===== src/rtl/melody_sequencer_pkg.sv =====
// +----------------------------------------------------------------------------+
// | melody_pkg                                                                 |
// | Shared state encoding and code defaults for the melody sequencer.         |
// | Revision: 1.0                                                              |
// +----------------------------------------------------------------------------+
`default_nettype none

package melody_pkg;

    localparam int MIN_STEP      = 3;
    localparam int DEF_END_CODE  = 0;
    localparam int DEF_REST_CODE = 1;

    typedef logic [1:0] state_t;

    localparam state_t ST_IDLE  = 2'd0;
    localparam state_t ST_FETCH = 2'd1;
    localparam state_t ST_WAIT  = 2'd2;
    localparam state_t ST_PLAY  = 2'd3;

endpackage

`default_nettype wire


===== src/rtl/melody_sequencer_if.sv =====
// +----------------------------------------------------------------------------+
// | melody_sequencer_if                                                        |
// | Control, note-ROM and tone-generator signals of the melody sequencer.     |
// | Revision: 1.0                                                              |
// +----------------------------------------------------------------------------+
`default_nettype none

interface melody_sequencer_if #(
    parameter int ADDR_W = 9,
    parameter int NOTE_W = 8,
    parameter int TICK_W = 24
);
    logic              start;
    logic              stop;
    logic              loop_en;
    logic [ADDR_W-1:0] start_addr;
    logic [TICK_W-1:0] step_ticks;
    logic [ADDR_W-1:0] rom_addr;
    logic [NOTE_W-1:0] rom_data;
    logic [NOTE_W-1:0] note;
    logic              gate;
    logic              note_on;
    logic              busy;
    logic              done;

    modport slave (
        input  start, stop, loop_en, start_addr, step_ticks, rom_data,
        output rom_addr, note, gate, note_on, busy, done
    );

    modport master (
        output start, stop, loop_en, start_addr, step_ticks, rom_data,
        input  rom_addr, note, gate, note_on, busy, done
    );
endinterface

`default_nettype wire


===== src/rtl/melody_sequencer_step_timer.sv =====
// +----------------------------------------------------------------------------+
// | step_timer                                                                 |
// | Loadable down-counter flagging the early-fetch point and the step end.    |
// | Revision: 1.0                                                              |
// +----------------------------------------------------------------------------+
`default_nettype none

module step_timer
    import melody_pkg::*;
#(
    parameter int TICK_W = 24
) (
    input  wire logic              clk,
    input  wire logic              rst_n,
    input  wire logic              load,
    input  wire logic [TICK_W-1:0] load_val,
    output logic                   fetch_early,
    output logic                   step_end
);

    localparam logic [TICK_W-1:0] c_fetch_pt = TICK_W'(MIN_STEP - 1);

    logic [TICK_W-1:0] r_cnt;

    always_ff @(posedge clk or negedge rst_n) begin
        if (!rst_n) begin
            r_cnt <= '0;
        end else if (load) begin
            r_cnt <= load_val;
        end else if (r_cnt != '0) begin
            r_cnt <= r_cnt - 1'b1;
        end
    end

    // Fetch leaves two clocks (FETCH + WAIT) before the next capture edge.
    assign fetch_early = (r_cnt == c_fetch_pt);
    assign step_end    = (r_cnt == '0);

endmodule

`default_nettype wire


===== src/rtl/melody_sequencer.sv =====
// +----------------------------------------------------------------------------+
// | melody_sequencer                                                           |
// | Steps through an external note ROM at a programmable tempo.               |
// | Revision: 1.0                                                              |
// +----------------------------------------------------------------------------+
`default_nettype none

module melody_sequencer
    import melody_pkg::*;
#(
    parameter int ADDR_W    = 9,
    parameter int NOTE_W    = 8,
    parameter int TICK_W    = 24,
    parameter int END_CODE  = DEF_END_CODE,
    parameter int REST_CODE = DEF_REST_CODE
) (
    input  wire logic            clk,
    input  wire logic            rst_n,
    melody_sequencer_if.slave    bus
);

    localparam logic [NOTE_W-1:0] c_end        = NOTE_W'(END_CODE);
    localparam logic [NOTE_W-1:0] c_rest       = NOTE_W'(REST_CODE);
    localparam logic [TICK_W-1:0] c_min_step   = TICK_W'(MIN_STEP);
    localparam logic [TICK_W-1:0] c_start_load = TICK_W'(MIN_STEP - 2);

    state_t            r_state;
    logic [ADDR_W-1:0] r_ptr;
    logic [ADDR_W-1:0] r_loop_addr;
    logic [ADDR_W-1:0] r_rom_addr;
    logic [TICK_W-1:0] r_step_len;
    logic              r_restart;
    logic              r_wrap;
    logic [NOTE_W-1:0] r_note;
    logic              r_gate;
    logic              r_note_on;
    logic              r_busy;
    logic              r_done;

    logic [TICK_W-1:0] w_ticks_clamped;
    logic              w_is_end;
    logic              w_capture;
    logic              w_load;
    logic [TICK_W-1:0] w_load_val;
    logic              w_fetch_early;
    logic              w_step_end;

    assign w_ticks_clamped = (bus.step_ticks < c_min_step) ? c_min_step : bus.step_ticks;
    assign w_is_end        = (bus.rom_data == c_end) || r_wrap;
    assign w_capture       = (r_state == ST_WAIT) && w_step_end;
    assign w_load          = !bus.stop && (bus.start || w_capture);

    // A loop restart re-samples the tempo for the silent step it begins.
    always_comb begin
        w_load_val = c_start_load;
        if (!bus.start) begin
            w_load_val = w_is_end ? (w_ticks_clamped - 1'b1) : (r_step_len - 1'b1);
        end
    end

    step_timer #(
        .TICK_W (TICK_W)
    ) u_step_timer (
        .clk         (clk),
        .rst_n       (rst_n),
        .load        (w_load),
        .load_val    (w_load_val),
        .fetch_early (w_fetch_early),
        .step_end    (w_step_end)
    );

    always_ff @(posedge clk or negedge rst_n) begin
        if (!rst_n) begin
            r_state     <= ST_IDLE;
            r_ptr       <= '0;
            r_loop_addr <= '0;
            r_rom_addr  <= '0;
            r_step_len  <= '0;
            r_restart   <= 1'b0;
            r_wrap      <= 1'b0;
            r_note      <= '0;
            r_gate      <= 1'b0;
            r_note_on   <= 1'b0;
            r_busy      <= 1'b0;
            r_done      <= 1'b0;
        end else begin
            r_note_on <= 1'b0;
            r_done    <= 1'b0;
            if (bus.stop) begin
                r_state   <= ST_IDLE;
                r_note    <= '0;
                r_gate    <= 1'b0;
                r_busy    <= 1'b0;
                r_restart <= 1'b0;
                r_wrap    <= 1'b0;
            end else if (bus.start) begin
                r_state     <= ST_FETCH;
                r_ptr       <= bus.start_addr;
                r_loop_addr <= bus.start_addr;
                r_rom_addr  <= bus.start_addr;
                r_step_len  <= w_ticks_clamped;
                r_busy      <= 1'b1;
                r_restart   <= 1'b0;
                r_wrap      <= 1'b0;
            end else begin
                case (r_state)
                    ST_FETCH: begin
                        r_rom_addr <= r_ptr;
                        r_state    <= ST_WAIT;
                    end
                    ST_WAIT: begin
                        if (w_step_end) begin
                            if (w_is_end) begin
                                r_note <= '0;
                                r_gate <= 1'b0;
                                r_wrap <= 1'b0;
                                if (bus.loop_en) begin
                                    r_ptr      <= r_loop_addr;
                                    r_restart  <= 1'b1;
                                    r_step_len <= w_ticks_clamped;
                                    r_state    <= ST_PLAY;
                                end else begin
                                    r_done  <= 1'b1;
                                    r_busy  <= 1'b0;
                                    r_state <= ST_IDLE;
                                end
                            end else if (bus.rom_data == c_rest) begin
                                r_note  <= '0;
                                r_gate  <= 1'b0;
                                r_state <= ST_PLAY;
                            end else begin
                                // Same note after a gated step is held without a new strike.
                                r_note    <= bus.rom_data;
                                r_gate    <= 1'b1;
                                r_note_on <= !(r_gate && (r_note == bus.rom_data));
                                r_state   <= ST_PLAY;
                            end
                        end
                    end
                    ST_PLAY: begin
                        if (w_fetch_early) begin
                            if (r_restart) begin
                                r_rom_addr <= r_ptr;
                                r_restart  <= 1'b0;
                            end else begin
                                r_ptr      <= r_ptr + 1'b1;
                                r_rom_addr <= r_ptr + 1'b1;
                                r_wrap     <= &r_ptr;
                            end
                            r_state <= ST_FETCH;
                        end
                    end
                    default: begin
                        r_state <= ST_IDLE;
                    end
                endcase
            end
        end
    end

    assign bus.rom_addr = r_rom_addr;
    assign bus.note     = r_note;
    assign bus.gate     = r_gate;
    assign bus.note_on  = r_note_on;
    assign bus.busy     = r_busy;
    assign bus.done     = r_done;

endmodule

`default_nettype wire


===== src/flat_wrapper.sv =====
// flat-port wrapper written by rule: the top's interface ports become plain ports
module melody_sequencer_flat import melody_pkg::*;
#(
    parameter int ADDR_W    = 9,
    parameter int NOTE_W    = 8,
    parameter int TICK_W    = 24,
    parameter int END_CODE  = DEF_END_CODE,
    parameter int REST_CODE = DEF_REST_CODE
)
  (clk, rst_n, bus_start, bus_stop, bus_loop_en, bus_start_addr, bus_step_ticks, bus_rom_data, bus_rom_addr, bus_note, bus_gate, bus_note_on, bus_busy, bus_done);
  melody_sequencer_if #(.ADDR_W(ADDR_W), .NOTE_W(NOTE_W), .TICK_W(TICK_W)) bus_i ();
  input  wire logic clk;
  input  wire logic rst_n;
  input wire logic [$bits(bus_i.start)-1:0] bus_start;
  input wire logic [$bits(bus_i.stop)-1:0] bus_stop;
  input wire logic [$bits(bus_i.loop_en)-1:0] bus_loop_en;
  input wire logic [$bits(bus_i.start_addr)-1:0] bus_start_addr;
  input wire logic [$bits(bus_i.step_ticks)-1:0] bus_step_ticks;
  input wire logic [$bits(bus_i.rom_data)-1:0] bus_rom_data;
  output wire logic [$bits(bus_i.rom_addr)-1:0] bus_rom_addr;
  output wire logic [$bits(bus_i.note)-1:0] bus_note;
  output wire logic [$bits(bus_i.gate)-1:0] bus_gate;
  output wire logic [$bits(bus_i.note_on)-1:0] bus_note_on;
  output wire logic [$bits(bus_i.busy)-1:0] bus_busy;
  output wire logic [$bits(bus_i.done)-1:0] bus_done;
  assign bus_i.start = bus_start;
  assign bus_i.stop = bus_stop;
  assign bus_i.loop_en = bus_loop_en;
  assign bus_i.start_addr = bus_start_addr;
  assign bus_i.step_ticks = bus_step_ticks;
  assign bus_i.rom_data = bus_rom_data;
  assign bus_rom_addr = bus_i.rom_addr;
  assign bus_note = bus_i.note;
  assign bus_gate = bus_i.gate;
  assign bus_note_on = bus_i.note_on;
  assign bus_busy = bus_i.busy;
  assign bus_done = bus_i.done;
  melody_sequencer #(.ADDR_W(ADDR_W), .NOTE_W(NOTE_W), .TICK_W(TICK_W), .END_CODE(END_CODE), .REST_CODE(REST_CODE)) u_core (.clk(clk), .rst_n(rst_n), .bus(bus_i));
endmodule

===== config.mk =====
export PLATFORM = ihp-sg13g2
export DESIGN_NAME = melody_sequencer_flat
export DESIGN_NICKNAME = d
export VERILOG_FILES = /design/src/rtl/melody_sequencer_pkg.sv /design/src/rtl/melody_sequencer_if.sv /design/src/rtl/melody_sequencer_step_timer.sv /design/src/rtl/melody_sequencer.sv /design/src/flat_wrapper.sv
export SDC_FILE = /design/constraint.sdc
export NUM_CORES = 1
export LEC_CHECK = 0
export BUFFER_PORTS_ARGS = -buffer_cell sg13g2_buf_2
export CAP_MARGIN = 25
export CORE_UTILIZATION = 50
export CTS_BUF_LIST = sg13g2_buf_2
export CTS_CLUSTER_DIAMETER = 100
export CTS_CLUSTER_SIZE = 5
export DETAILED_ROUTE_END_ITERATION = 8
export PLACE_DENSITY = 0.74
export SYNTH_ARGS = -nofsm -noshare
export SYNTH_HDL_FRONTEND = slang
export SYNTH_SLANG_ARGS = --single-unit

===== constraint.sdc =====
create_clock -name clk -period 3.27 [get_ports clk]
set_clock_uncertainty 0.1 [all_clocks]
set_input_delay 0.4905 -clock clk [delete_from_list [all_inputs] [get_ports clk]]
set_output_delay 0.4905 -clock clk [all_outputs]
set_load 0.05 [all_outputs]

=== Word-level counts from Yosys, hierarchy flattened ===
Index checks and enable logic that the tools add are counted.

* Bits in registers: 91
* Input bits: 46
* Output and inout port bits: 21

* $add $sub $neg: 4
* $lt $le $gt $ge: 1
* Equal/unequal tests: 17
* Muxes and demuxes: 70
* Bitwise logic cells: 1
* Reductions and logical operators: 33

{| class="wikitable"
|+ Operators with widths
! cell !! number
|-
| $mux 24 || 10
|-
| $sub 24x1->24 const B || 3
|-
| $mux 9 || 7
|-
| $mux 8 || 6
|-
| $mux 1 || 36
|-
| $pmux 9 s2 || 2
|-
| $eq 24x2->1 const B || 1
|-
| $logic_not 24->1 || 1
|-
| $lt 24x2->1 const B || 1
|-
| $reduce_bool 24->1 || 1
|-
| $reduce_and 5->1 || 3
|-
| $reduce_bool 3->1 || 5
|-
| $reduce_bool 2->1 || 7
|-
| $mux 2 || 6
|-
| $ne 4x4->1 const B || 3
|-
| $add 9x1->9 const B || 1
|-
| $ne 3x3->1 const B || 3
|-
| $reduce_and 9->1 || 1
|-
| $eq 8x1->1 const B || 1
|-
| $eq 8x8->1 || 1
|-
| $logic_not 8->1 || 1
|-
| $ne 4x3->1 const B || 2
|-
| $ne 3x2->1 const B || 2
|-
| $pmux 2 s3 || 1
|-
| other kinds (13) || 21
|}

=== Depth between registers and ports, before layout ===
Gate-level depths: netlist of the first run.

* Word-level depth: 9
* Depth in mapped cells: 12
* Gate-level depth less buffers: 8

=== Cells and area by module ===
Synthesis of the first run repeated with hierarchy kept, for this count alone.

* Cell total of the unflattened synthesis: 679
* Area, all modules: 10697.4 um^2

{| class="wikitable"
|+ By module, submodules not included
! module !! instances !! cells an instance !! area each (um^2) !! sequential area each (um^2)
|-
| melody_sequencer || 1 || 510 || 8141.1 || 3282.2
|-
| step_timer || 1 || 169 || 2556.3 || 1175.7
|}

=== Least setup slack after synthesis of the first run ===
Ideal clock, no wire load.

* Kind: input port to flip-flop
* Start: input bus_rom_data[6]
* End: register u_core.u_step_timer.r_cnt[23]
* Setup time: 0.123 ns
* Data arrival time: 1.698 ns
* Required time: 3.047 ns
* Slack: 1.348 ns
* Stages on the path: 10
* Cell sequence: nor4_2 -> a21o_1 -> buf_1 -> buf_1 -> a21o_1 -> nand4_1 -> buf_4 -> nor4_2 -> xnor2_1 -> o21ai_1

* Longest elaborated chain between the ends: 5

{| class="wikitable"
|+ RTL lines
! what !! RTL line !! source
|-
| from (decl) || flat_wrapper.sv:19 || <nowiki>input wire logic [$bits(bus_i.rom_data)-1:0] bus_rom_data;</nowiki>
|-
| $logic_not 8->1 || melody_sequencer.sv:49 || <nowiki>assign w_is_end = (bus.rom_data == c_end) || r_wrap;</nowiki>
|-
| $logic_or 1x1->1 || melody_sequencer.sv:49 ||
|-
| $mux 24 || melody_sequencer.sv:57 || <nowiki>w_load_val = w_is_end ? (w_ticks_clamped - 1'b1) : (r_step_len - 1'b1);</nowiki>
|-
| $mux 24 || melody_sequencer.sv:56 || <nowiki>if (!bus.start) begin</nowiki>
|-
| $mux 24 || melody_sequencer_step_timer.sv:28 || <nowiki>end else if (load) begin</nowiki>
|-
| to (signal assigned) || melody_sequencer_step_timer.sv:29 || <nowiki>r_cnt <= load_val;</nowiki>
|-
| to (signal assigned) || melody_sequencer_step_timer.sv:31 || <nowiki>r_cnt <= r_cnt - 1'b1;</nowiki>
|-
| to (decl) || melody_sequencer_step_timer.sv:23 || <nowiki>logic [TICK_W-1:0] r_cnt;</nowiki>
|}

Every way passes these cells.
A chain may end at the register's enable or synchronous reset.

=== Worst setup path after layout of the first run ===
* Start: register u_core.u_step_timer.r_cnt[8]
* End: register u_core.r_step_len[10]

* Longest elaborated chain between the ends: 3

{| class="wikitable"
|+ RTL lines
! what !! RTL line !! source
|-
| $logic_not 24->1 || melody_sequencer_step_timer.sv:37 || <nowiki>assign step_end = (r_cnt == '0);</nowiki>
|-
| $reduce_bool 2->1 (no source line) || - ||
|-
| $reduce_and 5->1 (no source line) || - ||
|-
| to (signal assigned) || melody_sequencer.sv:101 || <nowiki>r_step_len <= w_ticks_clamped;</nowiki>
|-
| to (signal assigned) || melody_sequencer.sv:120 || <nowiki>r_step_len <= w_ticks_clamped;</nowiki>
|-
| to (decl) || melody_sequencer.sv:31 || <nowiki>logic [TICK_W-1:0] r_step_len;</nowiki>
|}

Every way passes these cells.

==> impl_results.html, run 1 <==
<table>
<tr><th>Metric</th><th>Value</th></tr>
<tr><th colspan="2">Floorplanning</th></tr>
<tr><td>Tap cell count</td><td>0</td></tr>
<tr><td>Initial Utilization</td><td>0.5161</td></tr>
<tr><td>Horizontal extent of the die</td><td>about 170 microns</td></tr>
<tr><td>Standard-cell rows</td><td>36</td></tr>
<tr><td>Die Ht</td><td>between 150 and 200 microns</td></tr>
<tr><td>Die Area</td><td>0.03057 sq mm</td></tr>
<tr><td>Placeable core area</td><td>around 0.019 sq mm</td></tr>
<tr><td>Count of boundary I/O pins</td><td>between 60 and 70</td></tr>
<tr><th colspan="2">GRT</th></tr>
<tr><td>Maximum number of pins on one net before global-route repair</td><td>17</td></tr>
<tr><td>Initial antenna violation count</td><td>0</td></tr>
<tr><td>Vias in the first global route</td><td>approximately 4500</td></tr>
<tr><td>Global-route wire length before repair</td><td>28740 microns</td></tr>
<tr><td>Aggregate global-route resource usage</td><td>0.08046</td></tr>
<tr><td>Total overflow reported by the global router</td><td>0</td></tr>
<tr><th colspan="2">STA</th></tr>
<tr><td>Fin worst setup slack</td><td>approximately 0.97 ns</td></tr>
<tr><td>Worst Hold Margin</td><td>0.1783 ns</td></tr>
<tr><td>Max transition margin</td><td>0.7900</td></tr>
<tr><td>Final cycle utilization of the critical path</td><td>0.7046</td></tr>
<tr><td>Final sum of negative setup slack</td><td>0 ns</td></tr>
<tr><td>Achievable clock frequency</td><td>~430 MHz</td></tr>
<tr><td>Pins over their fanout limit</td><td>1</td></tr>
<tr><td>Slew @ Worst Pin</td><td>roughly 0.53 ns</td></tr>
<tr><td>Final hold viol count</td><td>0</td></tr>
<tr><td>Setup repair after global routing missed its margin</td><td>no</td></tr>
<tr><td>Time the worst path needs with I/O delays and setup</td><td>between 2 and 2.5 ns</td></tr>
<tr><td>Endpoints failing setup</td><td>0</td></tr>
<tr><td>Number of max-slew violations in the final report</td><td>0</td></tr>
<tr><th colspan="2">Pwr</th></tr>
<tr><td>Areal power density over the cells</td><td>282.9 mW/mm^2</td></tr>
<tr><td>Leak</td><td>roughly 580 nW</td></tr>
<tr><td>Tot Pwr</td><td>~0.0030 W</td></tr>
<tr><td>Max IR drop VDD</td><td>roughly 3700 uV</td></tr>
<tr><th colspan="2">Critical path</th></tr>
<tr><td>R2R Setup Slk</td><td>around 0.97 ns</td></tr>
<tr><td>Logic depth of the worst register-to-register path</td><td>9</td></tr>
<tr><td>Endpoint of the most critical register-to-register path</td><td>u_core.r_step_len[10]$_DFFE_PN0P_</td></tr>
<tr><td>Worst flop-to-flop path startpoint</td><td>u_core.u_step_timer.r_cnt[8]$_DFFE_PN0P_</td></tr>
<tr><td>Kind of launch point of the worst setup path</td><td>flip-flop</td></tr>
<tr><td>Crit path largest cell delay</td><td>between 0.2 and 0.3 ns</td></tr>
<tr><td>Cell family with most CP delay</td><td>simple AND/OR/NAND/NOR gates</td></tr>
<tr><td>Endpoint kind of the worst setup timing path</td><td>flip-flop</td></tr>
<tr><td>Crit Path Max Fanout</td><td>8</td></tr>
<tr><td>Bufs and invs on worst path</td><td>2</td></tr>
<tr><td>Last element of the critical path</td><td>u_core.r_step_len[10]$_DFFE_PN0P_</td></tr>
<tr><td>Worst Setup Path Type</td><td>flip-flop to flip-flop</td></tr>
<tr><td>Slowest cell on the critical path</td><td>sg13g2_nor4_2</td></tr>
<tr><td>Cell type with the highest occurrence count on the critical path</td><td>sg13g2_nor4_2</td></tr>
<tr><td>Worst Path Arrival</td><td>between 2 and 2.5 ns</td></tr>
<tr><td>Ordered list of cells on the worst path</td><td>nor4_2, nand4_1, nor4_2, nand2_2, a21o_1, a21oi_2, buf_2, buf_1, mux2_1</td></tr>
<tr><td>Required @ worst endpoint</td><td>about 3.4 ns</td></tr>
<tr><td>Start point of the critical path</td><td>u_core.u_step_timer.r_cnt[8]$_DFFE_PN0P_</td></tr>
<tr><td>WP depth</td><td>9</td></tr>
<tr><th colspan="2">Clocking</th></tr>
<tr><td>PostCTS Resize Cnt</td><td>0</td></tr>
<tr><td>TritonCTS clock tree</td><td>built</td></tr>
<tr><td>Clk buf depth</td><td>2</td></tr>
<tr><td>Maximum level of the CTS H-tree</td><td>4</td></tr>
<tr><td>Cts bufs inserted</td><td>17</td></tr>
<tr><td>CTS sink cnt</td><td>about 90</td></tr>
<tr><td>Clock root buffer</td><td>sg13g2_buf_2</td></tr>
<tr><td>Clock Latency Late Sink</td><td>between 0.3 and 0.4 ns</td></tr>
<tr><td>Number of buffers inserted by hold repair at cts</td><td>0</td></tr>
<tr><td>Number of setup buffers added after CTS</td><td>0</td></tr>
<tr><td>Clock slew at the register clock pins of the worst setup and hold paths</td><td>roughly 0.07 ns</td></tr>
<tr><th colspan="2">Drt</th></tr>
<tr><td>Remaining design rule violation count</td><td>0</td></tr>
<tr><td>Routed wire per std cell</td><td>26.69 microns</td></tr>
<tr><td>Iteration-0 DRC count of the detailed router</td><td>~240</td></tr>
<tr><td>DR vias</td><td>about 4400</td></tr>
<tr><td>Vias per cell</td><td>6.537</td></tr>
<tr><td>Total Wirelength</td><td>17830 microns</td></tr>
<tr><td>Antenna viol nets, final</td><td>0</td></tr>
<tr><td>TritonRoute pass-1 iters</td><td>4</td></tr>
<tr><th colspan="2">Yosys</th></tr>
<tr><td>Synth unique cells</td><td>34</td></tr>
<tr><td>Synthesized net count</td><td>around 620</td></tr>
<tr><td>Share of the synthesized area in the top cell type</td><td>0.4560</td></tr>
<tr><td>Post-synthesis cell type with the largest combined area</td><td>sg13g2_dfrbpq_1</td></tr>
<tr><td>Top cells by area, synth</td><td>sg13g2_dfrbpq_1 (46%), sg13g2_mux2_1 (11%), sg13g2_o21ai_1 (5.7%), sg13g2_nand2_1 (3.9%), sg13g2_xor2_1 (3.9%)</td></tr>
<tr><td>Register bit total from synthesis</td><td>between 90 and 100</td></tr>
<tr><td>Synthesized cell area</td><td>0.009776 sq mm</td></tr>
<tr><td>Mapped Cells</td><td>~580</td></tr>
<tr><td>Mean Syn Cell Area</td><td>between 15 and 20 sq um</td></tr>
<tr><td>Number of synthesis warnings</td><td>1</td></tr>
<tr><td>Sequential element share of the synthesized area</td><td>0.4560</td></tr>
<tr><th colspan="2">Layout</th></tr>
<tr><td>Share of layout cells above drive strength 1</td><td>0.1527</td></tr>
<tr><td>Antenna diodes</td><td>0</td></tr>
<tr><td>Final Net Count</td><td>a little over 700</td></tr>
<tr><td>Area growth from synthesis to layout</td><td>7.257%</td></tr>
<tr><th colspan="2">Placed design</th></tr>
<tr><td>Post-Place Worst Slack</td><td>between 0.6 and 0.7 ns</td></tr>
<tr><td>Routability-driven placement congestion ratio</td><td>approximately 0.5</td></tr>
<tr><td>Number of buffers added on ports</td><td>between 60 and 70</td></tr>
<tr><td>Dpl hpwl</td><td>~14000 microns</td></tr>
<tr><th colspan="2">Run</th></tr>
<tr><td>Maximum Capacitance Violations</td><td>0</td></tr>
<tr><th colspan="2">Status</th></tr>
<tr><td>Violated checks</td><td>max-fanout violations</td></tr>
<tr><td>Result of the run</td><td>finished, violations left</td></tr>
<tr><th colspan="2">Worst hold path</th></tr>
<tr><td>Class of the tightest hold or removal check</td><td>input pin to flip-flop</td></tr>
</table>
==> power breakdown <==
part / internal, W / switching (W)
combinational: 0.000320 / 0.000379
clock: 0.000106 / 0.000236
sequential: 0.00180 / 0.000126
total: 0.00222 / 0.000742
==> logic make-up after synthesis <==
logic type | count (synthesis) | share of synthesized area
muxes | 60 | 0.1116
xor gates and xnor gates | 49 | 0.07276
AOI/OAI and AO/OA | 123 | 0.1252
buffers and inverters | 56 | 0.04826
DFF | 91 | 0.4560
and+or+nand+nor | 197 | 0.1862
==> metal layers <==
| metal | vias up | global-route usage | wire [microns] |
|---|---|---|---|
| Metal3 | 88 | 0.1273 | 7971 |
| Metal5 | - | 0 | 44 |
| Metal4 | 5 | 0.001774 | 527 |
| Metal1 | 2252 | - | - |
| Metal2 | 2022 | 0.2012 | 9284 |
==> cells in the mapped netlist <==
master	instances
sg13g2_a21o_1	16
sg13g2_a21oi_1	26
sg13g2_a21oi_2	2
sg13g2_a221oi_1	2
sg13g2_a22oi_1	16
sg13g2_and2_1	7
sg13g2_and3_1	4
sg13g2_and4_1	2
sg13g2_buf_1	22
sg13g2_buf_2	5
sg13g2_buf_4	6
sg13g2_buf_8	3
sg13g2_dfrbpq_1	91
sg13g2_inv_1	20
sg13g2_mux2_1	59
sg13g2_mux2_2	1
sg13g2_nand2_1	53
sg13g2_nand2_2	2
sg13g2_nand2b_1	13
sg13g2_nand3_1	10
sg13g2_nand3b_1	2
sg13g2_nand4_1	8
sg13g2_nor2_1	33
sg13g2_nor2_2	3
sg13g2_nor2b_1	12
sg13g2_nor3_1	19
sg13g2_nor3_2	4
sg13g2_nor4_1	11
sg13g2_nor4_2	6
sg13g2_o21ai_1	61
sg13g2_or2_1	6
sg13g2_or3_1	2
sg13g2_xnor2_1	23
sg13g2_xor2_1	26
==> worst reg2reg max path, stage by stage, from the launching register on <==
cell and delay, ns:
sg13g2_dfrbpq_1 0.23, sg13g2_nor4_2 0.22, sg13g2_nand4_1 0.24, sg13g2_nor4_2 0.25, sg13g2_nand2_2 0.14, sg13g2_a21o_1 0.21, sg13g2_a21oi_2 0.20, sg13g2_buf_2 0.21
sg13g2_buf_1 0.21, sg13g2_mux2_1 0.20
==> layout make-up <==
| class | instances | area, sq um |
|---|---|---|
| sequential | 91 | 4458 |
| fill | 1061 | 8457 |
| inverter | 20 | 108.9 |
| multi-input combinational | 429 | 4846 |
| clock buffer | 17 | 154.2 |
| clock inverter | 5 | 27.22 |
| timing repair buffer | 106 | 890.9 |
==> registers in the layout, indices dropped and copies added, names as in the netlist, 2 cells and up <==
signal / cells
u_core.bus.note: 8
u_core.bus.rom_addr: 9
u_core.r_loop_addr: 9
u_core.r_ptr: 9
u_core.r_state: 2
u_core.r_step_len: 24
u_core.u_step_timer.r_cnt: 24
==> cell usage in the layout (no fill, tap or decap) <==
cell type and instances:
sg13g2_a21o_1 16, sg13g2_a21oi_1 26, sg13g2_a21oi_2 2, sg13g2_a221oi_1 2, sg13g2_a22oi_1 16, sg13g2_and2_1 7, sg13g2_and3_1 4, sg13g2_and4_1 2
sg13g2_buf_1 39, sg13g2_buf_2 84, sg13g2_dfrbpq_1 91, sg13g2_inv_1 25, sg13g2_mux2_1 59, sg13g2_mux2_2 1, sg13g2_nand2_1 53, sg13g2_nand2_2 2
sg13g2_nand2b_1 13, sg13g2_nand3_1 10, sg13g2_nand3b_1 2, sg13g2_nand4_1 8, sg13g2_nor2_1 33, sg13g2_nor2_2 3, sg13g2_nor2b_1 12, sg13g2_nor3_1 19
sg13g2_nor3_2 4, sg13g2_nor4_1 11, sg13g2_nor4_2 6, sg13g2_o21ai_1 61, sg13g2_or2_1 6, sg13g2_or3_1 2, sg13g2_xnor2_1 23, sg13g2_xor2_1 26
==> worst min path at each step <==
stage	from	end	slack, ns	cells after the start
floorplan	u_core.r_loop_addr[0]$_DFFE_PN0P_	u_core.r_loop_addr[0]$_DFFE_PN0P_	0.16	2
global placement	u_core.r_loop_addr[0]$_DFFE_PN0P_	u_core.r_loop_addr[0]$_DFFE_PN0P_	0.18	2
detailed placement	u_core.u_step_timer.r_cnt[23]$_DFFE_PN0P_	u_core.u_step_timer.r_cnt[23]$_DFFE_PN0P_	0.19	2
CTS	bus_stop	u_core.bus.busy$_DFFE_PN0P_	0.15	2
global route	bus_stop	u_core.bus.busy$_DFFE_PN0P_	0.11	2
finish	bus_stop	u_core.bus.busy$_DFFE_PN0P_	0.18	2
==> through the flow <==
| stage | cell area (sq um) | cells | utilization |
|---|---|---|---|
| after floorplan | 9776 | 576 | - |
| after global placement | 10300 | 646 | 0.5440 |
| after detailed placement | 10300 | 646 | 0.5440 |
| after CTS | 10490 | 668 | 0.5535 |
| after global routing | 10490 | 668 | 0.5535 |
| final | 10490 | 668 | 0.5535 |
No activity file was read; power rests on OpenSTA's default activity.
==> inputs of run 2 (changes only) <==
Settings changed: ABC_AREA from default to 1, PLACE_DENSITY 0.74 to 0.77.
Clock period 3.27 ns to 1.9 ns, I/O delays scaled along.
==> run 2 against run 1 <==
Effect of this change:
- the flow finishes with violations (max-fanout violations, negative setup slack)
- core utilization grew 16 points
- sequential share of layout area down 9.6 points
- design area rose by 29%
- synthesized cell count increased by 22%
- first-iteration DRC count up 130%
- die area down 0.64%
- maximum frequency decreased by 11%
- combinational power rose to 2.9 times the previous value
- wire length grew 45%
- critical path depth up 22
==> impl_results.html, run 2 <==
<table>
<tr><th>Metric</th><th>Value</th></tr>
<tr><th colspan="2">Status</th></tr>
<tr><td>Result of the run</td><td>finished, violations left</td></tr>
<tr><td>Violated checks</td><td>max-fanout violations, negative setup slack</td></tr>
<tr><th colspan="2">Clocking</th></tr>
<tr><td>Clk buf depth</td><td>2 (unchanged)</td></tr>
<tr><td>Cts bufs inserted</td><td>17 (unchanged)</td></tr>
<tr><td>TritonCTS clock tree</td><td>built</td></tr>
<tr><td>CTS sink cnt</td><td>91 (unchanged)</td></tr>
<tr><td>Clock Latency Late Sink</td><td>0.36 ns (about the same)</td></tr>
<tr><td>Clock slew at the register clock pins of the worst setup and hold paths</td><td>0.09 ns (+0.02 ns)</td></tr>
<tr><td>Clock root buffer</td><td>sg13g2_buf_2</td></tr>
<tr><td>Maximum level of the CTS H-tree</td><td>4 (unchanged)</td></tr>
<tr><th colspan="2">Layout</th></tr>
<tr><td>Antenna diodes</td><td>0 (unchanged)</td></tr>
<tr><td>Most frequent standard cell in the layout excluding fill and tap cells</td><td>sg13g2_buf_1</td></tr>
<tr><td>Fill count</td><td>839 (-21%)</td></tr>
<tr><td>Most frequent cells in the layout</td><td>sg13g2_buf_1 (243), sg13g2_nand2_1 (109), sg13g2_o21ai_1 (108), sg13g2_buf_2 (107), sg13g2_inv_1 (101)</td></tr>
<tr><td>Register cell area after layout</td><td>0.004462 sq mm (about the same)</td></tr>
<tr><td>Final Net Count</td><td>1111 (+56%)</td></tr>
<tr><td>Area growth from synthesis to layout</td><td>39.79%</td></tr>
<tr><td>Area used by multi-input combinational logic</td><td>0.004592 sq mm (-5.2%)</td></tr>
<tr><td>Share of layout cells above drive strength 1</td><td>0.2254 (+0.07272)</td></tr>
<tr><td>Layout Cells excl Fill</td><td>1078 (+61%)</td></tr>
<tr><td>Largest registers</td><td>u_core.r_step_len (24), u_core.u_step_timer.r_cnt (24)</td></tr>
<tr><th colspan="2">Floorplanning</th></tr>
<tr><td>Placeable core area</td><td>0.01888 sq mm (-0.34%)</td></tr>
<tr><td>Count of boundary I/O pins</td><td>67 (unchanged)</td></tr>
<tr><td>Tap cell count</td><td>0 (unchanged)</td></tr>
<tr><td>Standard-cell rows</td><td>36 (unchanged)</td></tr>
<tr><td>Horizontal extent of the die</td><td>174.3 microns (-0.32%)</td></tr>
<tr><td>Die Area</td><td>0.03037 sq mm (-0.64%)</td></tr>
<tr><td>Die Ht</td><td>174.3 microns (-0.32%)</td></tr>
<tr><td>Initial Utilization</td><td>0.5137 (-0.002347)</td></tr>
<tr><th colspan="2">Worst hold path</th></tr>
<tr><td>Class of the tightest hold or removal check</td><td>input pin to flip-flop</td></tr>
<tr><th colspan="2">Yosys</th></tr>
<tr><td>Synthesized cell area</td><td>0.009698 sq mm (-0.80%)</td></tr>
<tr><td>Ys flop type</td><td>sg13g2_dfrbpq_1</td></tr>
<tr><td>Register bit total from synthesis</td><td>91 (unchanged)</td></tr>
<tr><td>Synth unique cells</td><td>30 (-12%)</td></tr>
<tr><td>Most used standard cell by instance count after synthesis</td><td>sg13g2_nand2_1</td></tr>
<tr><td>Share of the synthesized area in the top cell type</td><td>0.4597 (+0.003664)</td></tr>
<tr><td>Mapped Cells</td><td>705 (+22%)</td></tr>
<tr><td>Number of synthesis warnings</td><td>1 (unchanged)</td></tr>
<tr><td>Sequential element share of the synthesized area</td><td>0.4597 (+0.003664)</td></tr>
<tr><td>Mean Syn Cell Area</td><td>13.76 sq um (-19%)</td></tr>
<tr><td>Most frequent cells after synthesis</td><td>sg13g2_nand2_1 (134), sg13g2_o21ai_1 (108), sg13g2_inv_1 (103)</td></tr>
<tr><td>Post-synthesis cell type with the largest combined area</td><td>sg13g2_dfrbpq_1</td></tr>
<tr><td>Synthesized net count</td><td>751 (+21%)</td></tr>
<tr><td>Top cells by area, synth</td><td>sg13g2_dfrbpq_1 (46%), sg13g2_o21ai_1 (10%), sg13g2_nand2_1 (10%), sg13g2_inv_1 (5.8%), sg13g2_a21oi_1 (5.4%)</td></tr>
<tr><th colspan="2">STA</th></tr>
<tr><td>Max transition margin</td><td>0.8869 (+0.09692)</td></tr>
<tr><td>Endpoints failing setup</td><td>73 (+73)</td></tr>
<tr><td>Achievable clock frequency</td><td>385.1 MHz (-11%)</td></tr>
<tr><td>Number of max-slew violations in the final report</td><td>0 (unchanged)</td></tr>
<tr><td>Slew @ Worst Pin</td><td>0.2836 ns (-0.2430 ns)</td></tr>
<tr><td>Time the worst path needs with I/O delays and setup</td><td>2.597 ns (+0.2931 ns)</td></tr>
<tr><td>Pins over their fanout limit</td><td>1 (unchanged)</td></tr>
<tr><td>Worst Hold Margin</td><td>0.05467 ns (-0.1236 ns)</td></tr>
<tr><td>Final sum of negative setup slack</td><td>-46.30 ns (-46.30 ns)</td></tr>
<tr><td>Setup repair after global routing missed its margin</td><td>yes</td></tr>
<tr><td>Fin worst setup slack</td><td>-0.6971 ns (-1.663 ns)</td></tr>
<tr><td>Final cycle utilization of the critical path</td><td>1.367 (+0.6623)</td></tr>
<tr><td>Final hold viol count</td><td>0 (unchanged)</td></tr>
<tr><th colspan="2">Drt</th></tr>
<tr><td>Total Wirelength</td><td>25780 microns (+45%)</td></tr>
<tr><td>Iteration-0 DRC count of the detailed router</td><td>555 (+130%)</td></tr>
<tr><td>TritonRoute pass-1 iters</td><td>5 (+1)</td></tr>
<tr><td>Routed wire per std cell</td><td>23.91 microns (-10%)</td></tr>
<tr><td>Vias per cell</td><td>6.064 (-7.2%)</td></tr>
<tr><td>Remaining design rule violation count</td><td>0 (unchanged)</td></tr>
<tr><td>Antenna viol nets, final</td><td>0 (unchanged)</td></tr>
<tr><td>DR vias</td><td>6537 (+50%)</td></tr>
<tr><th colspan="2">Pwr</th></tr>
<tr><td>Proportion of power drawn by the clock network</td><td>0.123 (+0.007)</td></tr>
<tr><td>Share of power burned in combinational logic</td><td>0.335 (+0.099)</td></tr>
<tr><td>Switching part of the total</td><td>0.2831 (+0.03302)</td></tr>
<tr><td>Seq pwr share</td><td>0.542 (-0.106)</td></tr>
<tr><td>Leak</td><td>441.2 nW (-23%)</td></tr>
<tr><td>Max IR drop VDD</td><td>7042 uV (+88%)</td></tr>
<tr><td>Pint</td><td>0.004282 W (+93%)</td></tr>
<tr><td>Switch Pwr</td><td>0.001691 W (+130%)</td></tr>
<tr><td>Areal power density over the cells</td><td>440.6 mW/mm^2 (+56%)</td></tr>
<tr><th colspan="2">GRT</th></tr>
<tr><td>Initial antenna violation count</td><td>0 (unchanged)</td></tr>
<tr><td>Global-route wire length before repair</td><td>38890 microns (+35%)</td></tr>
<tr><td>Vias in the first global route</td><td>6016 (+34%)</td></tr>
<tr><td>Total overflow reported by the global router</td><td>0 (unchanged)</td></tr>
<tr><td>Maximum number of pins on one net before global-route repair</td><td>17 (unchanged)</td></tr>
<tr><td>Aggregate global-route resource usage</td><td>0.1099 (+0.02944)</td></tr>
<tr><th colspan="2">Placed design</th></tr>
<tr><td>Dpl hpwl</td><td>16530 microns (+17%)</td></tr>
<tr><td>Post-placement cell count</td><td>932 (+44%)</td></tr>
<tr><td>Routability-driven placement congestion ratio</td><td>0.5209 (+7.1%)</td></tr>
<tr><td>Number of buffers added on ports</td><td>66 (unchanged)</td></tr>
<tr><th colspan="2">Critical path</th></tr>
<tr><td>Endpoint kind of the worst setup timing path</td><td>flip-flop</td></tr>
<tr><td>Worst Path Arrival</td><td>2.72 ns (+0.28 ns)</td></tr>
<tr><td>Worst Setup Path Type</td><td>flip-flop to flip-flop</td></tr>
<tr><td>Cell type with the highest occurrence count on the critical path</td><td>sg13g2_nor2_2</td></tr>
<tr><td>Crit path largest cell delay</td><td>0.21 ns (-0.04 ns)</td></tr>
<tr><td>Crit Path Max Fanout</td><td>8 (unchanged)</td></tr>
<tr><td>Kind of launch point of the worst setup path</td><td>flip-flop</td></tr>
<tr><td>Slowest cell on the critical path</td><td>sg13g2_dfrbpq_2</td></tr>
<tr><td>Required @ worst endpoint</td><td>2.02 ns (-1.38 ns)</td></tr>
<tr><th colspan="2">Run</th></tr>
<tr><td>Maximum Capacitance Violations</td><td>0 (unchanged)</td></tr>
</table>
[run 2: changes by cell type in the layout (fill, tap and decap cells not counted), sizes merged, moves of 13 or more]
cell and change:
buf +259, inv +91, nand2 +87, mux2 -49, o21ai +47, nor2 +37
a21oi +30, xor2 -23, a21o -14, nor3 -13
[run 2: stage by stage]
stage | utilization | power [W] | area, sq um | setup slack (ns)
finish | 0.7182 | 0.005973 | 13560 | -0.6971
global route | 0.7182 | 0.006267 | 13560 | -0.8934
CTS | 0.6928 | 0.005690 | 13080 | -0.4487
detailed placement | 0.6148 | 0.004679 | 11600 | -0.5732
global placement | 0.6144 | 0.004615 | 11600 | -0.4461
floorplan | - | 0.004137 | 9789 | -0.4716
[run 2: path summary, 6_finish.rpt]
path | from | end | slack [ns] | cells after the start
min | bus_start_addr[4] | u_core.r_loop_addr[4]$_DFFE_PN0P_ | 0.05 | 3
max in group asynchronous | rst_n | u_core.bus.note[1]$_DFFE_PN0P_ | 1.10 | 3
min reg2reg | u_core.r_step_len[7]$_DFFE_PN0P_ | u_core.r_step_len[7]$_DFFE_PN0P_ | 0.20 | 2
max | u_core.u_step_timer.r_cnt[0]$_DFFE_PN0P_ | u_core.r_step_len[9]$_DFFE_PN0P_ | -0.70 | 31
max reg2reg | u_core.u_step_timer.r_cnt[0]$_DFFE_PN0P_ | u_core.r_step_len[9]$_DFFE_PN0P_ | -0.70 | 31
min in group asynchronous | rst_n | u_core.r_loop_addr[1]$_DFFE_PN0P_ | 0.07 | 1
[run 2: what timing repair did]
action | in CTS | in global routing
resized for setup | 63 | 55
setup buffers | 109 | 18
pin swaps | 17 | 24
endpoints found under the setup margin | 73 | 78
endpoints found under the hold margin | 1 | 8
hold buffers | 1 | 8
[run 2: layout make-up]
type	instances	share of cell area
flip-flops and latches	91	0.3291
repair buffers	364	0.2639
inverters	111	0.04818
clock buffers	27	0.01807
clock inverters	5	0.002007
multi-input cells	480	0.3387
[run 2: cell families after synthesis]
group,after synthesis,synth area share
DFF,91,0.4597
and+or+nand+nor,272,0.2271
AOI/OAI and AO/OA,182,0.1740
xor gates and xnor gates,15,0.02245
muxes,11,0.02058
buffers and inverters,134,0.09617
[run 2: critical path: cells and delay by family, from the launching register on]
family                 cells  cell delay [ns]
flip-flops                 1             0.21
AO/OA/AOI/OAI              1             0.09
AND/OR/NAND/NOR           20             1.50
buffers and inverters     10             0.57
[run 2: layer usage]
metal / vias up / global-route usage / wire length, microns
Metal3: 475 / 0.1323 / 8926
Metal1: 3098 / - / -
Metal2: 2961 / 0.3085 / 13440
Metal5: - / 0 / 20
Metal4: 3 / 0.02403 / 3394
[run 2: power groups by stage]
| stage | registers [W] | logic (W) | clock network (W) |
|---|---|---|---|
| after global routing | 0.00326 | 0.00219 | 0.000816 |
| after CTS | 0.00323 | 0.00173 | 0.000736 |
| final | 0.00324 | 0.00200 | 0.000734 |
| after global placement | 0.00327 | 0.00135 | 0 |
| after detailed placement | 0.00328 | 0.00140 | 0 |
| after floorplan | 0.00332 | 0.000817 | 0 |
==> inputs of run 3 (changes only) <==
Settings changed: HOLD_SLACK_MARGIN from default to 0.06.
==> run 3 against run 2 <==
Effect of this change:
- the flow still finishes with violations (max-fanout violations, negative setup slack)
- global-route usage is 0.061 points higher
- first-iteration DRC count is 1.6% lower
- worst setup slack worse by 0.047 ns
- clock power hardly changed
- power is 0.79% higher
- sequential share of layout area is 0.69 points lower
==> impl_results.html, run 3 (same netlist as run 2, synthesis figures left out) <==
<table>
<tr><th>Metric</th><th>Value</th></tr>
<tr><th colspan="2">Floorplanning</th></tr>
<tr><td>Standard-cell rows</td><td>36 (unchanged)</td></tr>
<tr><td>Initial Utilization</td><td>0.5137 (unchanged)</td></tr>
<tr><td>Placeable core area</td><td>0.01888 sq mm (unchanged)</td></tr>
<tr><td>Tap cell count</td><td>0 (unchanged)</td></tr>
<tr><td>Horizontal extent of the die</td><td>174.3 microns (unchanged)</td></tr>
<tr><td>Count of boundary I/O pins</td><td>67 (unchanged)</td></tr>
<tr><td>Die Ht</td><td>174.3 microns (unchanged)</td></tr>
<tr><td>Die Area</td><td>0.03037 sq mm (unchanged)</td></tr>
<tr><th colspan="2">Critical path</th></tr>
<tr><td>Crit Path Max Fanout</td><td>6 (-2)</td></tr>
<tr><td>Slowest cell on the critical path</td><td>sg13g2_dfrbpq_2</td></tr>
<tr><td>WP depth</td><td>31 (unchanged)</td></tr>
<tr><td>R2R Setup Slk</td><td>-0.74 ns (-0.05 ns)</td></tr>
<tr><td>Cell type with the highest occurrence count on the critical path</td><td>sg13g2_nor2_2</td></tr>
<tr><td>Required @ worst endpoint</td><td>2.02 ns (about the same)</td></tr>
<tr><td>Worst Path Arrival</td><td>2.77 ns (+0.05 ns)</td></tr>
<tr><td>Endpoint of the most critical register-to-register path</td><td>u_core.u_step_timer.r_cnt[0]$_DFFE_PN0P_</td></tr>
<tr><td>Bufs and invs on worst path</td><td>10 (unchanged)</td></tr>
<tr><td>Start point of the critical path</td><td>u_core.u_step_timer.r_cnt[0]$_DFFE_PN0P_</td></tr>
<tr><td>Logic depth of the worst register-to-register path</td><td>31 (unchanged)</td></tr>
<tr><td>Endpoint kind of the worst setup timing path</td><td>flip-flop</td></tr>
<tr><td>Last element of the critical path</td><td>u_core.u_step_timer.r_cnt[0]$_DFFE_PN0P_</td></tr>
<tr><td>Worst flop-to-flop path startpoint</td><td>u_core.u_step_timer.r_cnt[0]$_DFFE_PN0P_</td></tr>
<tr><td>Cell family with most CP delay</td><td>simple AND/OR/NAND/NOR gates</td></tr>
<tr><td>Kind of launch point of the worst setup path</td><td>flip-flop</td></tr>
<tr><td>Crit path largest cell delay</td><td>0.21 ns (about the same)</td></tr>
<tr><td>Worst Setup Path Type</td><td>flip-flop to flip-flop</td></tr>
<tr><th colspan="2">Drt</th></tr>
<tr><td>DR vias</td><td>6609 (+1.1%)</td></tr>
<tr><td>Antenna viol nets, final</td><td>0 (unchanged)</td></tr>
<tr><td>Total Wirelength</td><td>26380 microns (+2.4%)</td></tr>
<tr><td>Iteration-0 DRC count of the detailed router</td><td>546 (-1.6%)</td></tr>
<tr><td>Routed wire per std cell</td><td>24.09 microns (+0.77%)</td></tr>
<tr><td>Remaining design rule violation count</td><td>0 (unchanged)</td></tr>
<tr><td>TritonRoute pass-1 iters</td><td>5 (unchanged)</td></tr>
<tr><td>Vias per cell</td><td>6.036 (-0.47%)</td></tr>
<tr><th colspan="2">Layout</th></tr>
<tr><td>Largest registers</td><td>u_core.r_step_len (24), u_core.u_step_timer.r_cnt (24)</td></tr>
<tr><td>Final Net Count</td><td>1128 (+1.5%)</td></tr>
<tr><td>Register cell area after layout</td><td>0.004462 sq mm (unchanged)</td></tr>
<tr><td>Share of layout cells above drive strength 1</td><td>0.2210 (-0.004413)</td></tr>
<tr><td>Antenna diodes</td><td>0 (unchanged)</td></tr>
<tr><td>Area used by multi-input combinational logic</td><td>0.004598 sq mm (+0.12%)</td></tr>
<tr><td>Layout Cells excl Fill</td><td>1095 (+1.6%)</td></tr>
<tr><td>Utilization after layout</td><td>0.7335 (+0.01528)</td></tr>
<tr><td>Fill count</td><td>808 (-3.7%)</td></tr>
<tr><td>Area growth from synthesis to layout</td><td>42.77%</td></tr>
<tr><td>Most frequent standard cell in the layout excluding fill and tap cells</td><td>sg13g2_buf_1</td></tr>
<tr><td>Most frequent cells in the layout</td><td>sg13g2_buf_1 (244), sg13g2_nand2_1 (109), sg13g2_o21ai_1 (108), sg13g2_buf_2 (105), sg13g2_inv_1 (101)</td></tr>
<tr><th colspan="2">GRT</th></tr>
<tr><td>Aggregate global-route resource usage</td><td>0.1105 (+0.0006147)</td></tr>
<tr><td>Vias in the first global route</td><td>6071 (+0.91%)</td></tr>
<tr><td>Initial antenna violation count</td><td>0 (unchanged)</td></tr>
<tr><td>Global-route wire length before repair</td><td>39170 microns (+0.70%)</td></tr>
<tr><td>Maximum number of pins on one net before global-route repair</td><td>17 (unchanged)</td></tr>
<tr><td>Total overflow reported by the global router</td><td>0 (unchanged)</td></tr>
<tr><th colspan="2">Status</th></tr>
<tr><td>Violated checks</td><td>max-fanout violations, negative setup slack</td></tr>
<tr><td>Result of the run</td><td>finished, violations left</td></tr>
<tr><th colspan="2">Pwr</th></tr>
<tr><td>Areal power density over the cells</td><td>434.8 mW/mm^2 (-1.3%)</td></tr>
<tr><td>Pint</td><td>0.004300 W (+0.42%)</td></tr>
<tr><td>Tot Pwr</td><td>0.006020 W (+0.79%)</td></tr>
<tr><td>Seq pwr share</td><td>0.538 (-0.004)</td></tr>
<tr><td>Share of power burned in combinational logic</td><td>0.340 (+0.005)</td></tr>
<tr><td>Leak</td><td>431.3 nW (-2.2%)</td></tr>
<tr><td>Switching part of the total</td><td>0.2857 (+0.002653)</td></tr>
<tr><td>Switch Pwr</td><td>0.001720 W (+1.7%)</td></tr>
<tr><td>Proportion of power drawn by the clock network</td><td>0.122 (about the same)</td></tr>
<tr><td>Max IR drop VDD</td><td>7859 uV (+12%)</td></tr>
<tr><th colspan="2">Clocking</th></tr>
<tr><td>Clock Latency Late Sink</td><td>0.37 ns (about the same)</td></tr>
<tr><td>Maximum level of the CTS H-tree</td><td>4 (unchanged)</td></tr>
<tr><td>CTS sink cnt</td><td>91 (unchanged)</td></tr>
<tr><td>Clk buf depth</td><td>2 (unchanged)</td></tr>
<tr><td>Clock slew at the register clock pins of the worst setup and hold paths</td><td>0.08 ns (about the same)</td></tr>
<tr><td>Clock root buffer</td><td>sg13g2_buf_2</td></tr>
<tr><td>TritonCTS clock tree</td><td>built</td></tr>
<tr><td>Cts bufs inserted</td><td>17 (unchanged)</td></tr>
<tr><th colspan="2">Placed design</th></tr>
<tr><td>Number of buffers added on ports</td><td>66 (unchanged)</td></tr>
<tr><td>Dpl hpwl</td><td>16530 microns (unchanged)</td></tr>
<tr><td>Post-placement cell count</td><td>932 (unchanged)</td></tr>
<tr><td>Routability-driven placement congestion ratio</td><td>0.5209 (unchanged)</td></tr>
<tr><th colspan="2">STA</th></tr>
<tr><td>Time the worst path needs with I/O delays and setup</td><td>2.644 ns (+0.04743 ns)</td></tr>
<tr><td>Final cycle utilization of the critical path</td><td>1.392 (+0.02496)</td></tr>
<tr><td>Achievable clock frequency</td><td>378.1 MHz (-1.8%)</td></tr>
<tr><td>Number of max-slew violations in the final report</td><td>0 (unchanged)</td></tr>
<tr><td>Worst Hold Margin</td><td>0.08956 ns (+0.03489 ns)</td></tr>
<tr><td>Slew @ Worst Pin</td><td>0.2951 ns (+0.01154 ns)</td></tr>
<tr><td>Pins over their fanout limit</td><td>1 (unchanged)</td></tr>
<tr><td>Final hold viol count</td><td>0 (unchanged)</td></tr>
<tr><td>Max transition margin</td><td>0.8823 (-0.004603)</td></tr>
<tr><td>Fin worst setup slack</td><td>-0.7445 ns (-0.04743 ns)</td></tr>
<tr><td>Setup repair after global routing missed its margin</td><td>yes</td></tr>
<tr><td>Endpoints failing setup</td><td>73 (unchanged)</td></tr>
<tr><th colspan="2">Run</th></tr>
<tr><td>Maximum Capacitance Violations</td><td>0 (unchanged)</td></tr>
<tr><th colspan="2">Worst hold path</th></tr>
<tr><td>Class of the tightest hold or removal check</td><td>input pin to flip-flop</td></tr>
</table>
## run 3: changes by cell type in the layout (fill, tap and decap cells not counted), sizes merged
cell / previous run / this run
buf: 382 / 381
dlygate4sd3: 9 / 27
## run 3: per-layer routing
| layer | track usage | wire length (microns) |
|---|---|---|
| Metal2 | 0.3108 | 13840 |
| Metal4 | 0.02403 | 3418 |
| Metal3 | 0.1326 | 9114 |
| Metal5 | 0 | 16 |
## run 3: worst min path at each step
stage,start,cells after the start,endpoint
final,bus_step_ticks[13],4,u_core.r_step_len[13]$_DFFE_PN0P_
after floorplan,u_core.r_step_len[20]$_DFFE_PN0P_,2,u_core.r_step_len[20]$_DFFE_PN0P_
after detailed placement,u_core.r_step_len[20]$_DFFE_PN0P_,2,u_core.r_step_len[20]$_DFFE_PN0P_
after global routing,bus_step_ticks[11],4,u_core.r_step_len[11]$_DFFE_PN0P_
after CTS,bus_step_ticks[17],4,u_core.r_step_len[17]$_DFFE_PN0P_
after global placement,u_core.r_step_len[19]$_DFFE_PN0P_,2,u_core.r_step_len[19]$_DFFE_PN0P_
## run 3: layout make-up
| type | instances | area share |
|---|---|---|
| Multi-Input combinational cell | 480 | 0.3321 |
| Sequential cell | 91 | 0.3222 |
| Timing Repair Buffer | 381 | 0.2789 |
| Inverter | 111 | 0.04718 |
| Clock buffer | 27 | 0.01769 |
| Clock inverter | 5 | 0.001966 |
## run 3: what timing repair did
action / CTS / global route
hold buffers: 12 / 15
gates cloned: 0 / 0
endpoints found under the hold margin: 12 / 15
gates resized for setup: 63 / 54
endpoints found under the setup margin: 73 / 79
pin swaps: 17 / 24
setup buffers: 109 / 18
## run 3: per-stage QoR
| stage | setup WS [ns] | setup TNS [ns] | area (sq um) |
|---|---|---|---|
| CTS | -0.4487 | -28.65 | 13260 |
| global route | -0.9198 | -63.00 | 13850 |
| detailed placement | -0.5732 | -27.11 | 11600 |
| finish | -0.7445 | -49.43 | 13850 |
| floorplan | -0.4716 | -28.57 | 9789 |
| global placement | -0.4461 | -19.50 | 11600 |
## run 3: worst reg2reg max path, delay by kind of cell (launching register included)
family                 cells  stage delay, ns
DFF                        1            0.21
buffers and inverters     10            0.59
and+or+nand+nor           20            1.54
AOI/OAI and AO/OA          1            0.08
## run 3: power groups by stage
stage          clock [W]  sequential (W)  combinational [W]
3_5_place_dp           0         0.00328            0.00140
2_1_floorplan          0         0.00332           0.000817
4_1_cts         0.000736         0.00323            0.00174
3_3_place_gp           0         0.00327            0.00135
5_1_grt         0.000820         0.00326            0.00222
6_report        0.000735         0.00324            0.00204
